### config.mk
export PLATFORM = asap7
export DESIGN_NAME = axi4s_inject_arbiter
export DESIGN_NICKNAME = d
export VERILOG_FILES = /design/src/rtl/axi4s_inject_arbiter.sv
export SDC_FILE = /design/constraint.sdc
export NUM_CORES = 1
export LEC_CHECK = 0
export BUFFER_PORTS_ARGS = -buffer_cell BUFx2_ASAP7_75t_R
export CORE_AREA = 1 1 17.5 17.7
export CORNER = TC
export DETAILED_ROUTE_END_ITERATION = 8
export DIE_AREA = 0 0 18.5 18.7
export SLEW_MARGIN = 10
export SYNTH_ARGS = -nofsm -noshare
export SYNTH_HDL_FRONTEND = slang
export SYNTH_SLANG_ARGS = --single-unit
### constraint.sdc
# times in ps, capacitances in fF
create_clock -name CLK -period 535 [get_ports CLK]
set_input_delay 26.75 -clock CLK [delete_from_list [all_inputs] [get_ports CLK]]
set_output_delay 26.75 -clock CLK [all_outputs]
set_load 2 [all_outputs]
### src/rtl/axi4s_inject_arbiter.sv
// Round-robin, packet-locked N:1 AXI4-Stream arbiter feeding a single NoC injection port.
// Arbitration happens in IDLE. In LOCKED the granted requester is passed straight through until its tlast beat fires.
module axi4s_inject_arbiter #(
    parameter int N_REQ  = 4,
    parameter int DATA_W = 64,
    parameter int ID_W   = 8,
    parameter int DEST_W = 4,
    parameter int USER_W = 8
) (
    input  logic                             CLK,
    input  logic                             RST_N,
    input  logic [N_REQ-1:0]                 s_tvalid,
    output logic [N_REQ-1:0]                 s_tready,
    input  logic [N_REQ*DATA_W-1:0]          s_tdata,
    input  logic [N_REQ*(DATA_W/8)-1:0]      s_tkeep,
    input  logic [N_REQ*(DATA_W/8)-1:0]      s_tstrb,
    input  logic [N_REQ-1:0]                 s_tlast,
    input  logic [N_REQ*ID_W-1:0]            s_tid,
    input  logic [N_REQ*DEST_W-1:0]          s_tdest,
    input  logic [N_REQ*USER_W-1:0]          s_tuser,
    output logic                             m_tvalid,
    input  logic                             m_tready,
    output logic [DATA_W-1:0]                m_tdata,
    output logic [DATA_W/8-1:0]              m_tkeep,
    output logic [DATA_W/8-1:0]              m_tstrb,
    output logic                             m_tlast,
    output logic [ID_W-1:0]                  m_tid,
    output logic [DEST_W-1:0]                m_tdest,
    output logic [USER_W-1:0]                m_tuser,
    output logic [$clog2(N_REQ)-1:0]         grant_id,
    output logic                             busy,
    output logic [15:0]                      pkt_count
);

    localparam int KEEP_W  = DATA_W / 8;
    localparam int GRANT_W = $clog2(N_REQ);

    typedef enum logic {
        IDLE,
        LOCKED
    } state_t;

    state_t             state;
    logic [GRANT_W-1:0] rr_ptr;
    logic [GRANT_W-1:0] pick;
    logic [GRANT_W-1:0] next_rr;
    logic               last_fire;

    // NOTE: every always_comb output gets a default first so no path leaves it unassigned and infers a latch.
    // The loop walks from the far end back toward rr_ptr, so the last hit is the nearest requester.
    always_comb begin
        pick = rr_ptr;
        for (int off = N_REQ - 1; off >= 0; off--) begin
            int idx;
            idx = int'(rr_ptr) + off;
            if (idx >= N_REQ) idx = idx - N_REQ;
            if (s_tvalid[idx]) pick = GRANT_W'(idx);
        end
    end

    assign next_rr = (grant_id == GRANT_W'(N_REQ - 1)) ? '0 : grant_id + 1'b1;

    // m_tvalid depends only on state and s_tvalid, never on m_tready.
    always_comb begin
        s_tready = '0;
        m_tvalid = 1'b0;
        if (state == LOCKED) begin
            m_tvalid           = s_tvalid[grant_id];
            s_tready[grant_id] = m_tready;
        end
    end

    // The payload is steered from the grant slice in both states; it is ignored while m_tvalid is low.
    always_comb begin
        int g;
        g       = int'(grant_id);
        m_tdata = s_tdata[g*DATA_W +: DATA_W];
        m_tkeep = s_tkeep[g*KEEP_W +: KEEP_W];
        m_tstrb = s_tstrb[g*KEEP_W +: KEEP_W];
        m_tlast = s_tlast[g];
        m_tid   = s_tid[g*ID_W +: ID_W];
        m_tdest = s_tdest[g*DEST_W +: DEST_W];
        m_tuser = s_tuser[g*USER_W +: USER_W];
    end

    assign last_fire = m_tvalid & m_tready & m_tlast;
    assign busy      = (state == LOCKED);

    // NOTE: state registers use non-blocking assignments so every flop samples pre-edge values.
    always_ff @(posedge CLK) begin
        if (!RST_N) begin
            state     <= IDLE;
            rr_ptr    <= '0;
            grant_id  <= '0;
            pkt_count <= '0;
        end else begin
            case (state)
                IDLE: begin
                    if (|s_tvalid) begin
                        grant_id <= pick;
                        state    <= LOCKED;
                    end
                end
                LOCKED: begin
                    if (last_fire) begin
                        state     <= IDLE;
                        rr_ptr    <= next_rr;
                        pkt_count <= pkt_count + 16'd1;
                    end
                end
                default: state <= IDLE;
            endcase
        end
    end

endmodule

# [Word-level counts from Yosys, hierarchy flattened]
# Cells that the tools add are included.
[word_totals] word_cells=71 ramBits=0 latch_bits=0 out_inout_bits=125 inputBits=411 memories=0 ff_bits=21 rom_bits=0
[op_classes] n_addsub=9 n_bitwise=4 order_cmp=11 n_eq_ne=1 n_mul=0 n_shift=6 n_reduce_logical=4 n_div=0 muxes=32
[op_table] cell="256-bit by 9-bit variable part select with 64-bit output" count=1
[op_table] cell="32-bit by 4-bit less-than comparator with 1-bit output (second input constant)" count=4
[op_table] cell="32-bit two-way mux" count=4
[op_table] cell="32-bit by 6-bit variable part select with 8-bit output" count=4
[op_table] cell="16-bit by 1-bit adder with 16-bit output (second input constant)" count=1
[op_table] cell="16-bit by 5-bit variable part select with 4-bit output" count=1
[op_table] cell="1-bit two-way mux" count=14
[op_table] cell="1-bit binary-select mux with 2-bit select" count=6
[op_table] cell="3-bit by 3-bit subtractor with 4-bit output (second input constant)" count=3
[op_table] cell="2-bit two-way mux" count=5
[op_table] cell="3-bit greater-or-equal comparator (second input constant)" count=3
[op_table] cell="2-bit by 2-bit adder with 3-bit output (second input constant)" count=2
[op_table] cell="2-bit by 3-bit less-than comparator with 1-bit output (second input constant)" count=2
[op_table] cell="4-bit AND" count=1
[op_table] cell="4-bit two-way mux" count=1
[op_table] cell="2-bit AND reduction" count=2
[op_table] cell="4-bit OR reduction" count=1
[op_table] cell="2-bit by 3-bit subtractor with 4-bit output (second input constant)" count=1
[op_table] cell="2-bit by 1-bit adder with 3-bit output (second input constant)" count=1
[op_table] cell="2-bit by 3-bit greater-or-equal comparator with 1-bit output (second input constant)" count=1
[op_table] cell="2-bit by 1-bit adder with 2-bit output (second input constant)" count=1
[op_table] cell="1-bit AND" count=2
[op_table] cell="1-bit demux with 2-bit select" count=1
[op_table] cell="2-bit == test (second input constant)" count=1
[op_table] cell="other kinds (4)" count=4

# [Logic depth before layout (Yosys ltp)]
[depth] word_depth=10 ltp_mapped=8

# [Least setup slack after synthesis]
# OpenSTA, ideal clock, no wires.
[synth_path] kind="reg2reg" start="register grant_id[0]" end="register pkt_count[6]" setup_time_ps=20.3 t_required_ps=514.7 arrival_time_ps=276.9 setup_slack_ps=237.8 period_less_slack_ps=297.2 stages_incl_launch_ff=9 path_cell_list="DFFHQNx1 INVx1 BUFx2 AOI211x1 OR5x1 BUFx3 BUFx3 OAI21x1 AND3x1"
[synth_via] elab_chain_cells=6
[synth_rtl] element="start, declared" line="30" text="output logic [$clog2(N_REQ)-1:0] grant_id,"
[synth_rtl] element="start signal, assigned" line="100" text="grant_id <= pick;"
[synth_rtl] element="1-bit binary-select mux with 2-bit select" line="68" text="m_tvalid = s_tvalid[grant_id];"
[synth_rtl] element="1-bit two-way mux (implied by the code)" line="68"
[synth_rtl] element="1-bit two-way mux" line="67" text="if (state == LOCKED) begin"
[synth_rtl] element="1-bit AND" line="86" text="assign last_fire = m_tvalid & m_tready & m_tlast;"
[synth_rtl] element="1-bit AND (*)" line="86"
[synth_rtl] element="2-bit AND reduction (no line) (*)"
[synth_rtl] element="end signal, assigned" line="108" text="pkt_count <= pkt_count + 16'd1;"
[synth_rtl] element="end, declared" line="32" text="output logic [15:0] pkt_count"
# Every way passes the cells marked *; elsewhere a longest branch is shown, timed or not. The select of a mux whose other input is x is not followed.
# A chain may end at the register's enable or synchronous reset.

# [Worst setup path in the final report]
[layout_path] start="register grant_id[0]" end="output m_tkeep[6]"
[layout_via] elab_chain_cells=1
[layout_rtl] element="32-bit by 6-bit variable part select with 8-bit output" line="78" text="m_tkeep = s_tkeep[g*KEEP_W +: KEEP_W];"
[layout_rtl] element="end, declared" line="24" text="output logic [DATA_W/8-1:0] m_tkeep,"
# No other way between the ends.

==> impl_metrics.json <==
{
  "clockRootBuffer": "BUFx4",
  "ys.warnings.count": 1,
  "clock_path_buffers": 2,
  "stdcell_count": 1418,
  "synth-seq-area-share_pct": 7.77,
  "switchingPower_uw": 147,
  "startpoint_type": "flop",
  "fin_nets": 1708,
  "max_stage_delay_ps": 82,
  "fmax_mhz": 1990,
  "worst-path-buf-inv": 3,
  "syn-cell-area_sq_um": 78.8,
  "path_delay_family": "buffers and inverters",
  "synthSimpleGateAreaFrac_pct": 40.1,
  "synth_nets": 1239,
  "worstPathMaxFanout": 144,
  "drive_above_1_share_pct": 75.6,
  "fin_skew_ps": 2.58,
  "ir_drop_uv": 1360,
  "p_comb_share_pct": 80.7,
  "clk_latency_ps": 52,
  "switching_share_pct": 36.8,
  "synthAdderAreaFrac_pct": 0,
  "cts_tree": "built",
  "grt_pass1_wl_microns": 4940,
  "start_util_pct": 29.0,
  "synth_xor_area_share_pct": 0.204,
  "dpl_cell_area_sq_um": 116,
  "io_buffers": 535,
  "dpl.cell_count": 1412,
  "fin_crit_ps": 502,
  "seq_power_share_pct": 12.6,
  "grt-ovfl-total": 0,
  "clkTransAtPathRegs_ps": 25,
  "hold_path.class": "in2reg",
  "fin_tns_setup_ps": 0,
  "hpwl_microns": 2800,
  "outcome": "complete, no violations",
  "grt_pass1_vias": 8870,
  "fp.dieArea_sq_um": 346,
  "wl_microns": 3480,
  "hold_ws_ps": 18.4,
  "p_clk_share_pct": 6.7,
  "dr_wl_m4_microns": 525,
  "drtIter0Drc": 260,
  "ant_nets": 0,
  "timing.slew.headroom_pct": 0.674,
  "synth_comb_area_leader": "compound AO/OA/AOI/OAI gates",
  "fp.coreArea_sq_um": 271,
  "route.detailed.wl_per_inst_microns": 2.45,
  "drc_errors": 0,
  "required_ps": 508,
  "async_flop_share_pct": 0,
  "rsz0062_at_grt": "false",
  "finalSetupViolCount": 0,
  "num_rows": 61,
  "synthCells": 828,
  "power_density_mw_per_mm2": 3410,
  "ys_types": 27,
  "gr-usage-all-layers_pct": 11.2,
  "cts_hold_buf": 0,
  "dr.pass1.iters": 4,
  "end_kind": "output port",
  "n_antenna_cell": 0,
  "io_pins": 536,
  "drv_cap": 0,
  "slew_violations": 0,
  "p_int_uw": 253,
  "final_area_sq_um": 117,
  "syn2layout_area_growth_pct": 49.0,
  "cp_slowest_cell": "BUFx10",
  "critPathKind": "reg2out",
  "cts_buffers": 3,
  "gp_congestion": 0.598,
  "post_cts_resized": 0,
  "cts_setup_buffers": 0,
  "hold_viol": 0,
  "worstPathArrival_ps": 475,
  "die_w_microns": 18.5,
  "fin_ws_ps": 33.4,
  "ys.flop_type": "DFFHQNx1",
  "synth_compound_area_share_pct": 43.2,
  "die_y_microns": 18.7,
  "wirelength_m2_microns": 1130,
  "p_leak_nw": 107,
  "worstPathCellList": "INVx4 -> BUFx10 -> AO21x1 -> OR2x2 -> OA21x2 -> BUFx2",
  "highest_layer": "M7",
  "fin_crit_sh_pct": 93.8,
  "synth-seq-cells": 21,
  "grt_start_max_net_pins": 210,
  "detail_route.vias_per_cell": 6.63,
  "m3_wirelength_microns": 1310,
  "worst_pin_slew_ps": 318,
  "vias": 9402,
  "place_ws_ps": 137,
  "htreeDepth": 1,
  "postSynthAreaPerCell_sq_um": 0.0951,
  "cts_sinks": 21
}
-- power by group through the flow --
stage / Clock [mW] / Combinational [mW] / Sequential, mW
after CTS: 0.0266 / 0.321 / 0.0505
after global placement: 0 / 0.320 / 0.0525
after detailed placement: 0 / 0.321 / 0.0525
final: 0.0266 / 0.323 / 0.0505
after global routing: 0.0279 / 0.336 / 0.0506
after floorplan: 0 / 0.217 / 0.0504
-- worst register-to-register path, stage delays in order (launching register included) --
cell,delay (ps)
DFFHQNx3,79
BUFx10,43
AND2x2,92
AOI211x1,20
OR5x1,90
OR3x1,40
AND3x1,24
-- through the flow --
stage               util, %  total power [mW]
detailed placement     42.9             0.373
CTS                    43.0             0.399
floorplan                 -             0.267
global placement       42.9             0.372
finish                 43.3             0.400
global route           43.3             0.415
-- path summary, 6_finish.rpt --
kind                            slack, ps       endpoint  cells after the start          start
worst max-delay path                   33     m_tkeep[6]                      6    grant_id[0]
worst min-delay path                   18  pkt_count[10]                      2          RST_N
worst max register to register        138   pkt_count[6]                      6    grant_id[0]
worst min register to register         69  pkt_count[15]                      2  pkt_count[15]
-- cells in the mapped netlist, drive strengths merged, types with 7 or more instances --
cell | n | area share (%)
DFFHQN | 21 | 7.8
OA21 | 103 | 13
AND2 | 208 | 23
OR2 | 101 | 11
AO21 | 204 | 23
OR3 | 12 | 1.3
BUF | 77 | 7.3
OA211 | 10 | 1.5
AND3 | 11 | 1.2
OAI21 | 10 | 1.5
INV | 27 | 1.5
NAND2 | 7 | 0.78
-- per-layer routing --
| metal | global-route usage (%) | vias to the layer above |
|---|---|---|
| M5 | 8.07 | 4 |
| M1 | - | 3744 |
| M2 | 23.2 | 4486 |
| M6 | 0 | 2 |
| M3 | 18.7 | 796 |
| M4 | 5.98 | 370 |
| M7 | 0 | - |
-- area by class of cell --
class / count / area, sq um
fillers: 1595 / 154
repair buffers: 541 / 40.3
clock buffers: 4 / 0.379
well taps: 122 / 3.56
inverters: 27 / 1.25
multi-input cells: 703 / 65.7
flip-flops and latches: 21 / 6.18
-- placed cells by master, fill, tap and decap left out --
cell type / instances
AO22x1: 2
BUFx2: 536
XOR2x2: 1
NOR3x1: 1
NOR2x1: 4
BUFx16f: 2
DFFHQNx3: 2
INVx1: 25
AO211x2: 4
AOI211x1: 4
BUFx6f: 1
NAND2x1: 7
BUFx4: 3
AOI21x1: 2
AND2x2: 208
OR4x1: 6
AND4x1: 1
AO31x2: 4
AO32x1: 2
DFFHQNx1: 19
OR2x2: 101
OA21x2: 103
OAI21x1: 10
INVx3: 1
INVx4: 1
BUFx3: 1
OA211x2: 10
AND3x1: 11
OR5x1: 6
AO21x1: 204
OR3x1: 12
BUFx10: 2
-- logic make-up after synthesis --
kind of cell    count (synthesis)
flops                          21
xor+xnor                        1
simple gates                  357
compound gates                345
buf+inv                       104
-- flip-flops by register name, indices dropped and copies added (netlist names) --
| register | flops |
|---|---|
| grant_id | 2 |
| pkt_count | 16 |
| busy | 1 |
| rr_ptr | 2 |
(Power assumes the default switching activity.)
